$ cat src/rtl/mem_port_arbiter.sv
// mem_port_arbiter: serialises instruction-fetch reads and data reads/writes
// from the pipeline onto one single-ported memory. Each transaction is
// latched at grant, held on pmem_* until the memory responds, and completed
// with a one-cycle response pulse to the port that was granted.
module mem_port_arbiter #(
  parameter int D_PRIORITY   = 1,
  parameter int MAX_D_STREAK = 4
) (
  input  logic        clk,
  input  logic        rst,
  input  logic        i_read,
  input  logic [15:0] i_address,
  output logic [15:0] i_rdata,
  output logic        i_resp,
  input  logic        d_read,
  input  logic        d_write,
  input  logic [1:0]  d_wmask,
  input  logic [15:0] d_address,
  input  logic [15:0] d_wdata,
  output logic [15:0] d_rdata,
  output logic        d_resp,
  output logic        pmem_read,
  output logic        pmem_write,
  output logic [1:0]  pmem_wmask,
  output logic [15:0] pmem_address,
  output logic [15:0] pmem_wdata,
  input  logic [15:0] pmem_rdata,
  input  logic        pmem_resp
);

  typedef enum logic [1:0] {IDLE, I_BUSY, D_BUSY, RESP} state_t;

  localparam logic [3:0] STREAK_MAX = 4'(MAX_D_STREAK);

  state_t     state;
  logic [3:0] streak;
  logic       d_req;
  logic       grant_i;
  logic       grant_d;

  // Saturating increment of the consecutive-D-grant counter.
  function automatic logic [3:0] streak_inc(input logic [3:0] s);
    if (s >= STREAK_MAX) return STREAK_MAX;
    return s + 4'd1;
  endfunction

  assign d_req = d_read | d_write;

  // Arbitration: only meaningful in IDLE; the streak limit forces an I grant
  // so a busy data port cannot starve instruction fetch.
  always_comb begin
    grant_i = 1'b0;
    grant_d = 1'b0;
    if (state == IDLE) begin
      if (i_read && d_req) begin
        if ((D_PRIORITY != 0) && (streak != STREAK_MAX)) grant_d = 1'b1;
        else                                               grant_i = 1'b1;
      end else if (i_read) begin
        grant_i = 1'b1;
      end else if (d_req) begin
        grant_d = 1'b1;
      end
    end
  end

  // Transaction FSM with registered memory strobes and response outputs.
  always_ff @(posedge clk) begin
    if (rst) begin
      state        <= IDLE;
      streak       <= 4'd0;
      pmem_read    <= 1'b0;
      pmem_write   <= 1'b0;
      pmem_wmask   <= 2'b00;
      pmem_address <= 16'h0000;
      pmem_wdata   <= 16'h0000;
      i_rdata      <= 16'h0000;
      d_rdata      <= 16'h0000;
      i_resp       <= 1'b0;
      d_resp       <= 1'b0;
    end else begin
      case (state)
        IDLE: begin
          if (grant_i) begin
            pmem_read    <= 1'b1;
            pmem_write   <= 1'b0;
            pmem_wmask   <= 2'b00;
            pmem_address <= i_address;
            pmem_wdata   <= 16'h0000;
            streak       <= 4'd0;
            state        <= I_BUSY;
          end else if (grant_d) begin
            pmem_address <= d_address;
            // A simultaneous read+write request is issued as a write.
            if (d_write) begin
              pmem_read  <= 1'b0;
              pmem_write <= 1'b1;
              pmem_wmask <= d_wmask;
              pmem_wdata <= d_wdata;
            end else begin
              pmem_read  <= 1'b1;
              pmem_write <= 1'b0;
              pmem_wmask <= 2'b00;
              pmem_wdata <= 16'h0000;
            end
            streak <= i_read ? streak_inc(streak) : 4'd0;
            state  <= D_BUSY;
          end
        end
        I_BUSY: begin
          if (pmem_resp) begin
            i_rdata      <= pmem_rdata;
            i_resp       <= 1'b1;
            pmem_read    <= 1'b0;
            pmem_write   <= 1'b0;
            pmem_wmask   <= 2'b00;
            pmem_address <= 16'h0000;
            pmem_wdata   <= 16'h0000;
            state        <= RESP;
          end
        end
        D_BUSY: begin
          if (pmem_resp) begin
            // Writes leave the last read data untouched.
            if (!pmem_write) d_rdata <= pmem_rdata;
            d_resp       <= 1'b1;
            pmem_read    <= 1'b0;
            pmem_write   <= 1'b0;
            pmem_wmask   <= 2'b00;
            pmem_address <= 16'h0000;
            pmem_wdata   <= 16'h0000;
            state        <= RESP;
          end
        end
        RESP: begin
          // One response cycle, then one forced idle cycle before re-arbitrating.
          i_resp <= 1'b0;
          d_resp <= 1'b0;
          state  <= IDLE;
        end
        default: state <= IDLE;
      endcase
    end
  end

endmodule

$ cat config.mk
export PLATFORM = ihp-sg13g2
export DESIGN_NAME = mem_port_arbiter
export DESIGN_NICKNAME = d
export VERILOG_FILES = /design/src/rtl/mem_port_arbiter.sv
export SDC_FILE = /design/constraint.sdc
export NUM_CORES = 1
export LEC_CHECK = 0
export ABC_AREA = 1
export ABC_CLOCK_PERIOD_IN_PS = 1700
export CAP_MARGIN = 20
export CORE_MARGIN = 22
export CORE_UTILIZATION = 30
export CTS_CLUSTER_SIZE = 6
export DETAILED_ROUTE_END_ITERATION = 8
export DONT_BUFFER_PORTS = 1
export SLEW_MARGIN = 20
export SYNTH_ARGS = -nofsm -noshare
export SYNTH_HDL_FRONTEND = slang
export SYNTH_SLANG_ARGS = --single-unit
export TNS_END_PERCENT = 50
$ cat constraint.sdc
create_clock -name clk -period 1.7 [get_ports clk]
set_clock_uncertainty 0.2 [all_clocks]
set_input_delay 0.34 -clock clk [delete_from_list [all_inputs] [get_ports clk]]
set_output_delay 0.34 -clock clk [all_outputs]
set_load 0.01 [all_outputs]
$ cat ihp-sg13g2_excerpts/config.mk
# From ihp-sg13g2/config.mk (excerpt)
# A value set with ?= is a default, which the design's own settings replace.
export DONT_USE_CELLS += \
sg13g2_lgcp_1 \
sg13g2_sighold \
sg13g2_slgcp_1 \
sg13g2_dfrbp_2
export IO_PLACER_V ?= Metal2
export IO_PLACER_H ?= Metal3
export CORE_MARGIN ?= 17.5
export PLACE_DENSITY ?= 0.65
export MIN_ROUTING_LAYER    ?= Metal2
export MAX_ROUTING_LAYER    ?= Metal5
$ cat ihp-sg13g2_excerpts/tech.lef
# From ihp-sg13g2/lef/sg13g2_tech.lef (excerpt)
LAYER Metal2
  TYPE ROUTING ;
  DIRECTION VERTICAL ;
  PITCH 0.48 ;
  WIDTH 0.20 ;
END Metal2
LAYER Metal3
  TYPE ROUTING ;
  DIRECTION HORIZONTAL ;
  PITCH 0.42 ;
  WIDTH 0.20 ;
END Metal3
LAYER Metal4
  TYPE ROUTING ;
  DIRECTION VERTICAL ;
  PITCH 0.48 ;
  WIDTH 0.20 ;
END Metal4
LAYER Metal5
  TYPE ROUTING ;
  DIRECTION HORIZONTAL ;
  PITCH 0.42 ;
  WIDTH 0.20 ;
END Metal5
# From ihp-sg13g2/lef/sg13g2_stdcell.lef (excerpt)
SITE CoreSite
  CLASS CORE ;
  SIZE 0.48 BY 3.78 ;
END CoreSite
$ cat ihp-sg13g2_excerpts/setRC.tcl
# From ihp-sg13g2/setRC.tcl (excerpt)
# kohm/um and pF/um, for estimates until the routed wires are extracted.
set_layer_rc -layer Metal2 -resistance 2.53519E-03 -capacitance 1.69121E-04
set_layer_rc -layer Metal3 -resistance 1.54329E-03 -capacitance 1.82832E-04
set_layer_rc -layer Metal4 -resistance 6.31424E-04 -capacitance 1.66454E-04
set_layer_rc -layer Metal5 -resistance 6.84051E-04 -capacitance 8.57431E-05
set_wire_rc -signal -resistance 2.07259E-03 -capacitance 1.73072E-04
set_wire_rc -clock -resistance 2.48603E-03 -capacitance 1.44812E-04
$ cat ihp-sg13g2_excerpts/cells.lib
/* Excerpt of the cell library that the flow read, with its values unchanged. It holds, for a
   selection of cell families, the type with the most total area after synthesis of the first run.
   It also covers part of the worst setup path after layout of the first run. Some of that path's
   arcs have their delay table, with only the index points near the path's slews and loads. Other
   cells, attributes and tables are omitted. */
/* ihp-sg13g2/lib/sg13g2_stdcell_typ_1p20V_25C.lib */
library (sg13g2_stdcell_typ_1p20V_25C) {
  delay_model : table_lookup;
  capacitive_load_unit (1,pf);
  leakage_power_unit : "1pW";
  time_unit : "1ns";
  voltage_unit : "1V";
  nom_temperature : 25;
  nom_voltage : 1.2;
  operating_conditions (sg13g2_stdcell_typ_1p20V_25C) {
    process : 1;
    temperature : 25;
    voltage : 1.2;
  }
  lu_table_template (TIMING_DELAY_7x7ds1) {
    variable_1 : input_net_transition;
    variable_2 : total_output_net_capacitance;
  }
  cell (sg13g2_a21oi_1) {
    area : 9.072;
    cell_leakage_power : 114.477;
    pin (Y) {
      direction : "output";
      function : "!((A1*A2)+B1)";
    }
    pin (A1) {
      direction : "input";
      capacitance : 0.00301392;
    }
    pin (A2) {
      direction : "input";
      capacitance : 0.00304949;
    }
    pin (B1) {
      direction : "input";
      capacitance : 0.00287829;
    }
  }
  cell (sg13g2_buf_1) {
    area : 7.2576;
    pin (X) {
      direction : "output";
      function : "A";
      timing () {
        related_pin : "A";
        timing_sense : positive_unate;
        timing_type : combinational;
        cell_rise (TIMING_DELAY_7x7ds1) {
          index_1 ("0.0966, 0.174");
          index_2 ("0.0234, 0.039");
          values ( \
            "0.149228, 0.192875", \
            "0.170779, 0.214343" \
          );
        }
      }
    }
    pin (A) {
      direction : "input";
      capacitance : 0.00226339;
    }
  }
  cell (sg13g2_dfrbpq_1) {
    area : 48.9888;
    cell_leakage_power : 510.516;
    pin (Q) {
      direction : "output";
      function : "IQ";
      timing () {
        related_pin : "CLK";
        timing_sense : non_unate;
        timing_type : rising_edge;
        cell_fall (TIMING_DELAY_7x7ds1) {
          index_1 ("0.0186, 0.0966");
          index_2 ("0.0234, 0.039, 0.0648");
          values ( \
            "0.209118, 0.243731, 0.300859", \
            "0.246853, 0.281603, 0.338701" \
          );
        }
      }
    }
    pin (CLK) {
      direction : "input";
      capacitance : 0.00276968;
    }
    pin (D) {
      direction : "input";
      capacitance : 0.00141962;
    }
    pin (RESET_B) {
      direction : "input";
      capacitance : 0.00508666;
    }
    ff (IQ,IQN) {
      clear : "RESET_B'";
      clocked_on : "CLK";
      next_state : "D";
    }
  }
  cell (sg13g2_nand2_1) {
    area : 7.2576;
    cell_leakage_power : 81.2456;
    pin (Y) {
      direction : "output";
      function : "!(A*B)";
      timing () {
        related_pin : "A";
        timing_sense : negative_unate;
        timing_type : combinational;
        cell_rise (TIMING_DELAY_7x7ds1) {
          index_1 ("0.0186, 0.0966, 0.174, 0.3294");
          index_2 ("0.001, 0.0234");
          values ( \
            "0.022718, 0.0868603", \
            "0.0437056, 0.129513", \
            "0.0541793, 0.163308", \
            "0.0673349, 0.215685" \
          );
        }
      }
    }
    pin (A) {
      direction : "input";
      capacitance : 0.00288593;
    }
    pin (B) {
      direction : "input";
      capacitance : 0.00297812;
    }
  }
  cell (sg13g2_nor2b_2) {
    area : 12.7008;
    pin (Y) {
      direction : "output";
      function : "!(A+!B_N)";
      timing () {
        related_pin : "A";
        timing_sense : negative_unate;
        timing_type : combinational;
        cell_rise (TIMING_DELAY_7x7ds1) {
          index_1 ("0.0186, 0.0966");
          index_2 ("0.001, 0.0468, 0.078");
          values ( \
            "0.0307219, 0.166918, 0.257092", \
            "0.0513053, 0.202243, 0.292557" \
          );
        }
      }
    }
    pin (A) {
      direction : "input";
      capacitance : 0.00567165;
    }
    pin (B_N) {
      direction : "input";
      capacitance : 0.00268047;
    }
  }
  cell (sg13g2_o21ai_1) {
    area : 9.072;
    cell_leakage_power : 126.64;
    pin (Y) {
      direction : "output";
      function : "!((A1+A2)*B1)";
    }
    pin (A1) {
      direction : "input";
      capacitance : 0.00337155;
    }
    pin (A2) {
      direction : "input";
      capacitance : 0.0033406;
    }
    pin (B1) {
      direction : "input";
      capacitance : 0.00320963;
    }
  }
}
======== After elaboration in Yosys (flattened, before gate mapping) ========
Index checks and enable logic that the tools add are counted.
word-level totals
  flip-flop bits (word level) ............. 76
  input bits .............................. 72
  output and inout bits ................... 70
  word-level logic and storage cells ...... 85
cells by class
  $add $sub $neg .......................... 1
  magnitude comparators ................... 1
  eq/ne operators ......................... 8
  muxes and demuxes ....................... 48
  bitwise operators ....................... 2
  reduce and logical (&&, ||, !) cells .... 14
operator list
  kind                                                 number
  two-way mux 16 bit                                   6
  one-hot mux 16 bit (2 select lines)                  2
  two-way mux 1 bit                                    22
  two-way mux 4 bit                                    5
  two-way mux 2 bit                                    7
  AND reduction 2 bit                                  5
  one-hot mux 1 bit (2 select lines)                   4
  nonzero test 2 bit                                   4
  one-hot mux 2 bit (3 select lines)                   1
  AND reduction 3 bit                                  2
  adder 4 x 1 -> 4 bit, second input constant          1
  == test 2 bit, second input constant                 2
  >= comparator 4 x 3 -> 1 bit, second input constant  1
  != test 2 bit, second input constant                 2
  != test 4 x 3 -> 1 bit, second input constant        1
  one-hot mux 2 bit (2 select lines)                   1
  != test 3 bit, second input constant                 1
  == test 2 x 1 -> 1 bit, second input constant        1
  logical NOT 2 bit                                    1
  != test 2 x 1 -> 1 bit, second input constant        1
  OR reduction 2 bit                                   1
  logical AND 1 bit                                    1
  NOT 1 bit                                            1
  OR 1 bit                                             1

======== Logic depth before layout (Yosys ltp) ========
Gate-level depths: netlist of the first run.
  depth after elaboration ................. 13
  depth in mapped cells ................... 10
  mapped depth without buffers ............ 8

======== Worst setup path before layout of the first run ========
OpenSTA, ideal clock, no wires.
  kind .................................... input to register
  from .................................... input i_read
  to ...................................... register pmem_address[10]
  library setup time ...................... 0.118 ns
  arrival time ............................ 1.015 ns
  data required time ...................... 1.382 ns
  setup slack ............................. 0.367 ns
  cell stages on the path ................. 9
  buffers on the path ..................... 2
  path through ............................ buf_8 -> inv_2 -> nand2_1 -> nand2_2 -> nand2_2 -> inv_8 -> buf_16 -> a21oi_2 -> nor2b_2
between the ends
  cells in the longest elaborated chain, start to end .. 5
  elaborated cells between the ends (all ways) .. 11
  those cells by class .................... 1 x eq/ne; 8 x mux; 2 x reduce/logical
RTL lines
  what                                                                                  RTL line  RTL
  from (decl)                                                                           11        input logic i_read,
  two-way mux 1 bit or logical AND 1 bit (tied branches)                                58, 55
  two-way mux 1 bit                                                                     55        if (i_read && d_req) begin
  two-way mux 1 bit                                                                     54        if (state == IDLE) begin
  != test 3 bit (no line) or two-way mux 16 bit (tied branches)                         --
  AND reduction 3 bit (no line) or one-hot mux 16 bit (2 select lines) (tied branches)  --
  to (signal assigned)                                                                  87        pmem_address <= i_address;
  to (signal assigned)                                                                  92        pmem_address <= d_address;
  to (decl)                                                                             25        output logic [15:0] pmem_address,
Several ways; a longest one is shown, not always the timed one.
A chain may end at the register's enable or synchronous reset.

======== Worst setup path in the final report of the first run ========
  from .................................... register state[0]
  to ...................................... register pmem_address[4]
between the ends
  cells in the longest elaborated chain, start to end .. 4
  elaborated cells between the ends (all ways) .. 12
  those cells by class .................... 4 x eq/ne; 4 x mux; 4 x reduce/logical
RTL lines
  what                                                                                  RTL line  RTL
  from (decl)                                                                           35        state_t state;
  from (signal assigned)                                                                69        state <= IDLE;
  from (signal assigned)                                                                90        state <= I_BUSY;
  from (signal assigned)                                                                106       state <= D_BUSY;
  == test 2 bit (tied with other cells)                                                 81        case (state)
  OR reduction 2 bit (no line) or two-way mux 1 bit (tied branches)                     --
  != test 2 x 1 -> 1 bit (no line) (tied with other cells)                              --
  AND reduction 3 bit (no line) or one-hot mux 16 bit (2 select lines) (tied branches)  --
Several ways; a longest one is shown, not always the timed one.

======== Cells and area after synthesis of the first run, for the excerpt's cell types ========
instances and area
  cell                           number  area of all instances (um^2)
  dfrbpq_1                       75      3674.2
  a21oi_1                        63      571.5
  nand2_1                        46      333.8
  o21ai_1                        33      299.4
  nor2b_2                        11      139.7
  buf_1                          19      137.9
  types not in the excerpt (19)  175     1700.1
  all cells                      422     6856.6

======== Slew, load and delay along the final worst setup path of the first run ========
Loads are pin plus wire capacitance. Wire resistance can move a delay away from a plain table lookup.
start of the path
  kind .................................... register to register
  launch clock arrival .................... 0.2885 ns
arcs
  cell      pins    transitions  wire delay to the input (ns)  slew at the input (ns)  load capacitance (pF)  cell delay (ns)
  dfrbpq_1  CLK->Q  rise->fall   0.0000                        0.0266                  0.0267                 0.2200
  nor2_2    B->Y    fall->rise   0.0003                        0.0874                  0.0287                 0.1449
  buf_1     A->X    rise->rise   0.0005                        0.1364                  0.0334                 0.1880
  buf_1     A->X    rise->rise   0.0005                        0.1421                  0.0274                 0.1727
  buf_1     A->X    rise->rise   0.0005                        0.1180                  0.0274                 0.1662
  nand4_1   D->Y    rise->fall   0.0000                        0.1179                  0.0054                 0.1500
  nand2_1   A->Y    fall->rise   0.0001                        0.1116                  0.0037                 0.0565
  nor2b_1   A->Y    rise->fall   0.0000                        0.0455                  0.0107                 0.0552
  nor2b_2   A->Y    fall->rise   0.0002                        0.0460                  0.0028                 0.0434
at the end point
  arrival time ............................ 1.4875 ns
  data required time ...................... 1.6742 ns
  setup slack ............................. 0.1867 ns

==> results of run 1 <==
## area by class of cell
type	count	area (sq um)	area share, %
clock inverter	5	27.22	0.3133
inverter	57	330.2	3.802
timing repair buffer	80	910.8	10.49
tie	75	544.3	6.267
sequential	75	3674	42.30
multi-input combinational	260	2449	28.20
clock buffer	17	749.3	8.628
## cell usage after synthesis
master    number  area (sq um)
dfrbpq_1      75          3674
a21oi_1       63         571.5
a21o_1         1         12.70
nand4_1       16         174.2
inv_4          1         10.89
nor2_2         2         21.77
inv_2          1         7.258
or3_1          1         12.70
inv_1         54         293.9
nor3_1         4         36.29
nor2_1         6         43.55
nand2_1       46         333.8
o21ai_1       33         299.4
nand3_1       20         181.4
a21oi_2       11         159.7
inv_8          1         18.14
buf_16         3         136.1
tiehi          1         7.258
nand3b_1       1         12.70
nor2b_1       22         199.6
nor2b_2       11         139.7
buf_8          4         94.35
nand2_2       23         250.4
buf_2          3         27.22
buf_1         19         137.9
## per-layer routing
metal   wire [microns]  GRT usage (%)  vias to the layer above
Metal1               -              -                     1657
Metal2            7906          13.02                     1376
Metal3            7758          10.01                       52
Metal4             363         0.1969                        0
Metal5               0              0                        -
## through the flow
stage	power [mW]	std cells	utilization [%]	worst slack, ns	area [sq um]
after floorplan	3.556	496	-	0.3672	7394
after global placement	3.619	505	32.75	0.2410	7278
after detailed placement	3.644	505	32.75	0.1360	7278
after CTS	5.750	563	38.89	0.1246	8642
after global routing	5.945	569	39.09	0.07820	8686
final	5.680	569	39.09	0.1867	8686
## power by group through the flow
stage	sequential [mW]	combinational, mW	clock [mW]
after global routing	2.93	0.881	2.13
final	2.90	0.785	2.00
after floorplan	2.85	0.702	0
after global placement	2.93	0.689	0
after CTS	2.91	0.785	2.05
after detailed placement	2.93	0.710	0
## sequential cells by signal, indices dropped and copies added, names as in the netlist
signal and count:
d_rdata 16, i_rdata 16, pmem_address 16, pmem_wdata 16, streak 3, pmem_wmask 2, state 2, d_resp 1
i_resp 1, pmem_read 1, pmem_write 1
## kinds of logic after synthesis
family | Yosys count
other | 1
buffers and inverters | 86
AOI/OAI and AO/OA | 108
DFF | 75
and+or+nand+nor | 152
## final timing paths
path,start,end,slack (ns),cells after the start
worst min register to register,i_rdata[15],i_rdata[15],0.12,2
worst max-delay path,state[0],pmem_address[4],0.19,8
worst min-delay path,pmem_resp,state[0],0.01,3
worst max register to register,state[0],pmem_address[4],0.19,8
## worst max-delay path, stage by stage, from the launching register on
cell	delay (ns)
dfrbpq_1	0.22
nor2_2	0.14
buf_1	0.19
buf_1	0.17
buf_1	0.17
nand4_1	0.15
nand2_1	0.06
nor2b_1	0.06
nor2b_2	0.04
==> summary.md, run 1 <==
| Metric | Value |
|---|---|
| Worst hold path class | input port to flop |
| Fmax | 660.8 MHz |
| Run status | complete, but fails checks |
| Worst skew pair latency | 0.29 ns |
| Distinct cells, synth | 25 |
| FF+latch count, synth | 75 |
| Avg Cell Area, Syn | 16.25 sq um |
| Crit path launch type | flop |
| Pwr Density | 653.9 mW/mm^2 |
| Maximum vdd drop | 3.893 mV |
| Final TNS setup | 0 ns |
| Post_cts resized | 0 |
| Die Y | 195.2 microns |
| Comb pwr share | 13.8% |
| Clk pwr share | 35.2% |
| Slew Viols, Final | 0 |
| Post-Synthesis Cells | 422 |
| Row count | 39 |
| Clock period minus worst slack | 1.513 ns |
| Grt total ovfl | 0 |
| ANT nets after route | 0 |
| Main combinational cell family by area after synthesis | simple AND/OR/NAND/NOR gates |
| Num CTS Buffers | 17 |
| Drt first pass iters | 4 |
| # hold bufs at CTS | 36 |
| Die area | 0.03810 sq mm |
| P_sw | 1.219 mW |
| Sequential-to-total area share from yosys stat | 53.59% |
| XOR/XNOR share of the synthesized area | 0% |
| Synth warn | 1 |
| Setup Crit Path Kind | flop to flop |
| Via count | 3085 |
| Rel. slew slack | 84.56% |
| Clk Tree Root Cell | buf_8 |
| # setup viols final | 0 |
| RSZ-0062 raised after global routing | false |
| Final GP Congestion | 0.5955 |
| Failing checks | fanout limit |
| Leak | 900.8 nW |
| Initial DRC count | 100 |
| # DRC | 0 |
| Global-route wire length before repair | 23860 microns |
| Synthesized area | 0.006857 sq mm |
| Vias in the first global route | 3184 |
| Slew @ Worst Pin | 0.3872 ns |
| Clock sinks | 75 |
| Fin. Hold Viols | 0 |
| Final WL | 16030 microns |
| H-tree levels | 4 |
| Initial antenna violation count | 0 |
| Core area | 0.02222 sq mm |
| Die Width | 195.2 microns |
| Drt wl/cell | 28.17 microns |
| IO Pins | 142 |
| Vias per std cell | 5.422 |
| Layout cell share with drive strength beyond 1 | 12.13% |
| Initial core utilization | 30.86% |
| NumNets Final | 638 |
| Largest net degree at the start of global routing | 40 |
| Reg power frac | 51.0% |
| Int Pwr | 4.460 mW |
| Sw Ratio | 21.46% |
| Period utilization | 89.02% |
| Reg clk slew, reported paths | 0.03 ns |
| TritonCTS clock tree | done |
| Ant. Diodes | 0 |
| Mux contribution to synthesized area | 0% |
| Worst Path Arrival | 1.49 ns |
| Critical path fanouts, max | 8 |
| Compound-cell area share of the yosys netlist | 15.22% |
| IO buf count | 0 |
| Tapcell count | 0 |
| Setup Buffers After CTS | 0 |
| Filler Cells Inserted | 1374 |
| Commonest non-fill, non-tap cells in the layout | dfrbpq_1 (75), tiehi (75), a21oi_1 (63), inv_1 (59), nand2_1 (46) |
| Max Buffers Root-to-Sink | 2 |
| Critical Path RT | 1.67 ns |
| Layout area overhead | 26.67% |
| Simple-gate share of the synthesized area | 20.51% |
| HPWL after detailed placement | 12260 microns |
| Final hold slack | 0.01394 ns |
| Max-fanout violation count | 1 |
| CP endpoint kind | flop |
| GRT Overall Usage | 5.726% |
| Max-Cap Viols | 0 |
No activity file was read; power rests on OpenSTA's default activity.
==> inputs of run 2 (changes only) <==
--- a/config.mk
+++ b/config.mk
@@ -13,6 +13,7 @@
 export CTS_CLUSTER_SIZE = 6
 export DETAILED_ROUTE_END_ITERATION = 8
 export DONT_BUFFER_PORTS = 1
+export PLACE_DENSITY = 0.56
 export SLEW_MARGIN = 20
 export SYNTH_ARGS = -nofsm -noshare
 export SYNTH_HDL_FRONTEND = slang
==> run 2 against run 1 <==
Count of clock-buffer cells in the layout is the same. Largest power group unchanged. Critical endpoint is now pmem_address[1]. Sequential share of layout area barely moved. Die area is the same. The run still ends with fanout limit unresolved. Global-route usage is 0.23 points lower.
==> summary.md, run 2 (synthesis gave the netlist of run 1 again) <==
| Metric | Value |
|---|---|
| Run status | complete, but fails checks (unchanged) |
| Failing checks | fanout limit (unchanged) |
| Clk Tree Root Cell | buf_8 (unchanged) |
| H-tree levels | 4 (unchanged) |
| Worst Path Buf+Inv | 3 (unchanged) |
| Setup WS post-layout | 0.1677 ns (was 0.1867 ns) |
| Power Total | 5.692 mW (was 5.680 mW) |
| Initial antenna violation count | 0 (unchanged) |
| Ant. Diodes | 0 (unchanged) |
| Row count | 39 (unchanged) |
| Tapcell count | 0 (unchanged) |
| Critical Path RT | 1.67 ns (about the same) |
| Place WS | 0.1780 ns (was 0.1360 ns) |
| GRT Overall Usage | 5.496% (was 5.726%) |
| Vias in the first global route | 3106 (was 3184) |
| Global-route wire length before repair | 22940 microns (was 23860 microns) |
| Final WL | 15860 microns (was 16030 microns) |
| Layout cell share with drive strength beyond 1 | 12.50% (was 12.13%) |
| Largest net degree at the start of global routing | 40 (unchanged) |
| Final TNS setup | 0 ns (unchanged) |
| Worst skew pair latency | 0.29 ns (about the same) |
| # DRC | 0 (unchanged) |
| Commonest non-fill, non-tap cells in the layout | dfrbpq_1 (75), tiehi (75), a21oi_1 (63), inv_1 (59), nand2_1 (46) (unchanged) |
| Period utilization | 90.13% (was 89.02%) |
| ANT nets after route | 0 (unchanged) |
| CP cell instances | nor2_2 -> buf_1 -> buf_1 -> buf_1 -> nand4_1 -> nand2_1 -> nor2b_1 -> nor2b_1 (was nor2_2 -> buf_1 -> buf_1 -> buf_1 -> nand4_1 -> nand2_1 -> nor2b_1 -> nor2b_2) |
| Max-fanout violation count | 1 (unchanged) |
| Worst path max stage delay | 0.22 ns (about the same) |
| Fmax | 652.6 MHz (was 660.8 MHz) |
| Most used cell, CP | buf_1 (unchanged) |
| RSZ-0062 raised after global routing | false (unchanged) |
| Post-route cell area | 0.008682 sq mm (was 0.008686 sq mm) |
| Slowest cell on crit path | dfrbpq_1 (unchanged) |
| Initial DRC count | 106 (was 100) |
| Slew @ Worst Pin | 0.2535 ns (was 0.3872 ns) |
| Delay-heaviest family, CP | buffers and inverters (unchanged) |
| P_sw | 1.230 mW (was 1.219 mW) |
| Num CTS Buffers | 17 (unchanged) |
| Path depth of the worst reg2reg path | 8 (unchanged) |
| Reg clk slew, reported paths | 0.03 ns (about the same) |
| Setup Crit Path Kind | flop to flop (unchanged) |
| Dpl cell area | 0.007267 sq mm (was 0.007278 sq mm) |
| Post_cts resized | 0 (unchanged) |
| Sw Ratio | 21.60% (was 21.46%) |
| Worst Path Arrival | 1.51 ns (was 1.49 ns) |
| Comb pwr share | 13.8% (about the same) |
| Via count | 3070 (was 3085) |
| Die Y | 195.2 microns (unchanged) |
| Max Buffers Root-to-Sink | 2 (unchanged) |
| Die area | 0.03810 sq mm (unchanged) |
| Rel. slew slack | 89.89% (was 84.56%) |
| Initial core utilization | 30.86% (unchanged) |
| Drt first pass iters | 4 (unchanged) |
| Layout area overhead | 26.62% (was 26.67%) |
| Crit path launch type | flop (unchanged) |
| TritonCTS clock tree | done (unchanged) |
| Leak | 898.5 nW (was 900.8 nW) |
| Critical path depth in cells | 8 (unchanged) |
| CP endpoint kind | flop (unchanged) |
| Final hold slack | 0.01185 ns (was 0.01394 ns) |
| # setup viols final | 0 (unchanged) |
| Hold Path Depth | 2 (was 3) |
| NumNets Final | 637 (was 638) |
| Max-Cap Viols | 0 (unchanged) |
| Vias per std cell | 5.405 (was 5.422) |
| Slew Viols, Final | 0 (unchanged) |
| Core area | 0.02222 sq mm (unchanged) |
| Clock sinks | 75 (unchanged) |
| HPWL after detailed placement | 11970 microns (was 12260 microns) |
| Worst hold path class | input port to flop (unchanged) |
| Clk pwr share | 35.3% (was 35.2%) |
| Int Pwr | 4.462 mW (was 4.460 mW) |
| Critical path fanouts, max | 8 (unchanged) |
| Final GP Congestion | 0.5832 (was 0.5955) |
| Clock period minus worst slack | 1.532 ns (was 1.513 ns) |
| IO buf count | 0 (unchanged) |
| Drt wl/cell | 27.93 microns (was 28.17 microns) |
| Grt total ovfl | 0 (unchanged) |
| Fin. Hold Viols | 0 (unchanged) |
| IO Pins | 142 (unchanged) |
| Pwr Density | 655.6 mW/mm^2 (was 653.9 mW/mm^2) |
| Die Width | 195.2 microns (unchanged) |
| Maximum vdd drop | 49.10 mV (was 3.893 mV) |
| Reg power frac | 50.9% (was 51.0%) |
run 2: repair_timing:
action | in CTS | in global routing
hold endpoints to repair | 72 | 0
hold buffers | 36 | 0
setup buffers | 0 | 0
run 2: power by group through the flow:
stage          Combinational, mW  Clock [mW]  Sequential (mW)
2_1_floorplan              0.702           0             2.85
3_3_place_gp               0.693           0             2.93
3_5_place_dp               0.712           0             2.93
4_1_cts                    0.787        2.06             2.91
5_1_grt                    0.885        2.13             2.93
6_report                   0.785        2.01             2.90
run 2: layout make-up:
type                            instances  area (sq um)
Clock buffer                           17         749.3
Clock inverter                          5         27.22
Fill cell                            1372         13540
Inverter                               57         330.2
Multi-Input combinational cell        260          2449
Sequential cell                        75          3674
Tie cell                               75         544.3
Timing Repair Buffer                   79         907.2
run 2: per-stage QoR:
step	utilization (%)	instances
CTS	38.85	561
finish	39.07	568
global route	39.07	568
global placement	32.70	503
floorplan	-	496
detailed placement	32.70	503
run 2: per-layer routing:
layer | wire length [microns] | global-route usage [%] | part of all wire [%] | vias to the layer above
Metal2 | 7902 | 12.68 | 50 | 1386
Metal1 | - | - | - | 1651
Metal5 | 0 | 0 | 0 | -
Metal3 | 7795 | 9.609 | 49 | 33
Metal4 | 166 | 0 | 1.0 | 0
run 2: worst paths after layout:
check,endpoint,slack (ns),startpoint
max reg2reg,pmem_address[1],0.17,state[0]
min reg2reg,d_rdata[15],0.12,d_rdata[15]
min,i_rdata[0],0.01,pmem_rdata[0]
max,pmem_address[1],0.17,state[0]
==> inputs of run 3 (changes only) <==
--- a/config.mk
+++ b/config.mk
@@ -8,7 +8,6 @@
 export ABC_AREA = 1
 export ABC_CLOCK_PERIOD_IN_PS = 1700
 export CAP_MARGIN = 20
-export CORE_MARGIN = 22
 export CORE_UTILIZATION = 30
 export CTS_CLUSTER_SIZE = 6
 export DETAILED_ROUTE_END_ITERATION = 8
==> run 3 against run 2 <==
The run still ends with fanout limit unresolved. Design area rose by 0.46%. Worst hold slack improved by 0.0056 ns. Utilization up 0.18 points. Setup slack worse by 0.032 ns. Non-clock buffer count shrank 1. Sequential power about the same. Final cell count shrank 0.18%. Global-route usage is 0.40 points higher. Flip-flop and latch count stayed put. Total power hardly changed. Wire length is 3.8% lower. Largest power group unchanged.
==> summary.md, run 3 (synthesis gave the netlist of run 1 again) <==
| Metric | Value |
|---|---|
| Initial core utilization | 30.86% (unchanged) |
| ANT nets after route | 0 (unchanged) |
| Die Y | 186.2 microns (was 195.2 microns) |
| Die Width | 186.2 microns (was 195.2 microns) |
| Drt first pass iters | 4 (unchanged) |
| Reg clk slew, reported paths | 0.03 ns (about the same) |
| Final TNS setup | 0 ns (unchanged) |
| Power Total | 5.687 mW (was 5.692 mW) |
| Clock period minus worst slack | 1.565 ns (was 1.532 ns) |
| Failing checks | fanout limit (unchanged) |
| Setup WS post-layout | 0.1353 ns (was 0.1677 ns) |
| Largest net degree at the start of global routing | 40 (unchanged) |
| Crit path launch type | input port (was flop) |
| CP endpoint kind | flop (unchanged) |
| Final Non-Filler Cells | 567 (was 568) |
| Worst skew pair latency | 0.29 ns (about the same) |
| H-tree levels | 4 (unchanged) |
| Num CTS Buffers | 17 (unchanged) |
| Critical path fanouts, max | 8 (unchanged) |
| WHS Endpoint | state[1] (was i_rdata[0]) |
| Initial antenna violation count | 0 (unchanged) |
| Post-route cell area | 0.008722 sq mm (was 0.008682 sq mm) |
| Reg power frac | 50.8% (was 50.9%) |
| Place WS | 0.1925 ns (was 0.1780 ns) |
| Final WL | 15270 microns (was 15860 microns) |
| Run status | complete, but fails checks (unchanged) |
| Row count | 39 (unchanged) |
| Path depth of the worst reg2reg path | 9 (was 8) |
| Post_cts resized | 0 (unchanged) |
| Maximum vdd drop | 4.430 mV (was 49.10 mV) |
| Max-fanout violation count | 1 (unchanged) |
| Slew @ Worst Pin | 0.2504 ns (was 0.2535 ns) |
| Via count | 3009 (was 3070) |
| Clk pwr share | 35.3% (about the same) |
| Clk Tree Root Cell | buf_8 (unchanged) |
| Max-Cap Viols | 0 (unchanged) |
| Vias in the first global route | 3115 (was 3106) |
| Period utilization | 92.04% (was 90.13%) |
| HPWL after detailed placement | 11490 microns (was 11970 microns) |
| RSZ-0062 raised after global routing | false (unchanged) |
| Initial DRC count | 128 (was 106) |
| Pwr Density | 652.0 mW/mm^2 (was 655.6 mW/mm^2) |
| # hold bufs at CTS | 36 (unchanged) |
| P_sw | 1.215 mW (was 1.230 mW) |
| Fin. Hold Viols | 0 (unchanged) |
| Int Pwr | 4.471 mW (was 4.462 mW) |
| Worst hold start | pmem_resp (was pmem_rdata[0]) |
| Util after Layout | 39.25% (was 39.07%) |
| Worst R2R End | pmem_wdata[1] (was pmem_address[1]) |
| Reg-to-Reg Start | state[1] (was state[0]) |
| Commonest non-fill, non-tap cells in the layout | dfrbpq_1 (75), tiehi (75), a21oi_1 (63), inv_1 (59), nand2_1 (46) (unchanged) |
| Setup Buffers After CTS | 0 (unchanged) |
| Vias per std cell | 5.307 (was 5.405) |
| Leak | 896.9 nW (was 898.5 nW) |
| Layout area overhead | 27.20% (was 26.62%) |
| Worst Path Arrival | 1.55 ns (was 1.51 ns) |
| Core area | 0.02222 sq mm (unchanged) |
| Layout cell share with drive strength beyond 1 | 13.76% (was 12.50%) |
| Drt wl/cell | 26.93 microns (was 27.93 microns) |
| Final GP Congestion | 0.5540 (was 0.5832) |
| Max Buffers Root-to-Sink | 2 (unchanged) |
| Grt total ovfl | 0 (unchanged) |
| Ant. Diodes | 0 (unchanged) |
| Tapcell count | 0 (unchanged) |
| GRT Overall Usage | 5.898% (was 5.496%) |
| Sw Ratio | 21.36% (was 21.60%) |
| Critical Path RT | 1.68 ns (was 1.67 ns) |
| Dpl cell area | 0.007307 sq mm (was 0.007267 sq mm) |
| Rel. slew slack | 90.01% (was 89.89%) |
| NumNets Final | 636 (was 637) |
| Worst hold path class | input port to flop (unchanged) |
| Fmax | 639.1 MHz (was 652.6 MHz) |
| # setup viols final | 0 (unchanged) |
| Hold Path Depth | 3 (was 2) |
| Worst R2R Setup Slack | 0.21 ns (was 0.17 ns) |
| IO Pins | 142 (unchanged) |
| Die area | 0.03466 sq mm (was 0.03810 sq mm) |
| Setup Crit Path Kind | input port to flop (was flop to flop) |
| Final hold slack | 0.01746 ns (was 0.01185 ns) |
| Comb pwr share | 13.9% (was 13.8%) |
| Global-route wire length before repair | 22280 microns (was 22940 microns) |
| Slew Viols, Final | 0 (unchanged) |
| # DRC | 0 (unchanged) |
| TritonCTS clock tree | done (unchanged) |
| IO buf count | 0 (unchanged) |
| Placed Cells incl. Taps | 502 (was 503) |
| Clock sinks | 75 (unchanged) |
run 3: final cells by class:
cell class              count  area, sq um
repair buffers             78        947.1
tie cells                  75        544.3
clock buffers              17        749.3
multi-input cells         260         2449
clock inverters             5        27.22
fillers                  1382        13500
flip-flops and latches     75         3674
inverters                  57        330.2
run 3: worst max path at each step:
| stage | start | depth (start not counted) | to |
|---|---|---|---|
| 6_report | rst | 6 | pmem_address[11] |
| 5_1_grt | rst | 6 | pmem_address[14] |
| 4_1_cts | rst | 3 | pmem_address[3] |
| 3_5_place_dp | state[1] | 9 | pmem_wdata[4] |
| 3_3_place_gp | state[1] | 9 | pmem_wdata[4] |
| 2_1_floorplan | i_read | 9 | pmem_address[10] |
run 3: power groups by stage:
stage / Combinational, mW / Sequential, mW / Clock (mW)
2_1_floorplan: 0.702 / 2.85 / 0
3_3_place_gp: 0.702 / 2.92 / 0
3_5_place_dp: 0.718 / 2.93 / 0
4_1_cts: 0.793 / 2.91 / 2.06
5_1_grt: 0.892 / 2.92 / 2.13
6_report: 0.790 / 2.89 / 2.00
run 3: per-layer routing:
metal / routed length, microns / global-route usage, %
Metal2: 7899 / 13.92
Metal3: 7322 / 10.04
Metal4: 47 / 0
Metal5: 0 / 0
run 3: critical path, cell delays in order:
cell,delay [ns]
dlygate4sd3_1,0.35
buf_1,0.18
buf_1,0.24
buf_1,0.28
a21oi_2,0.07
nor2b_2,0.09
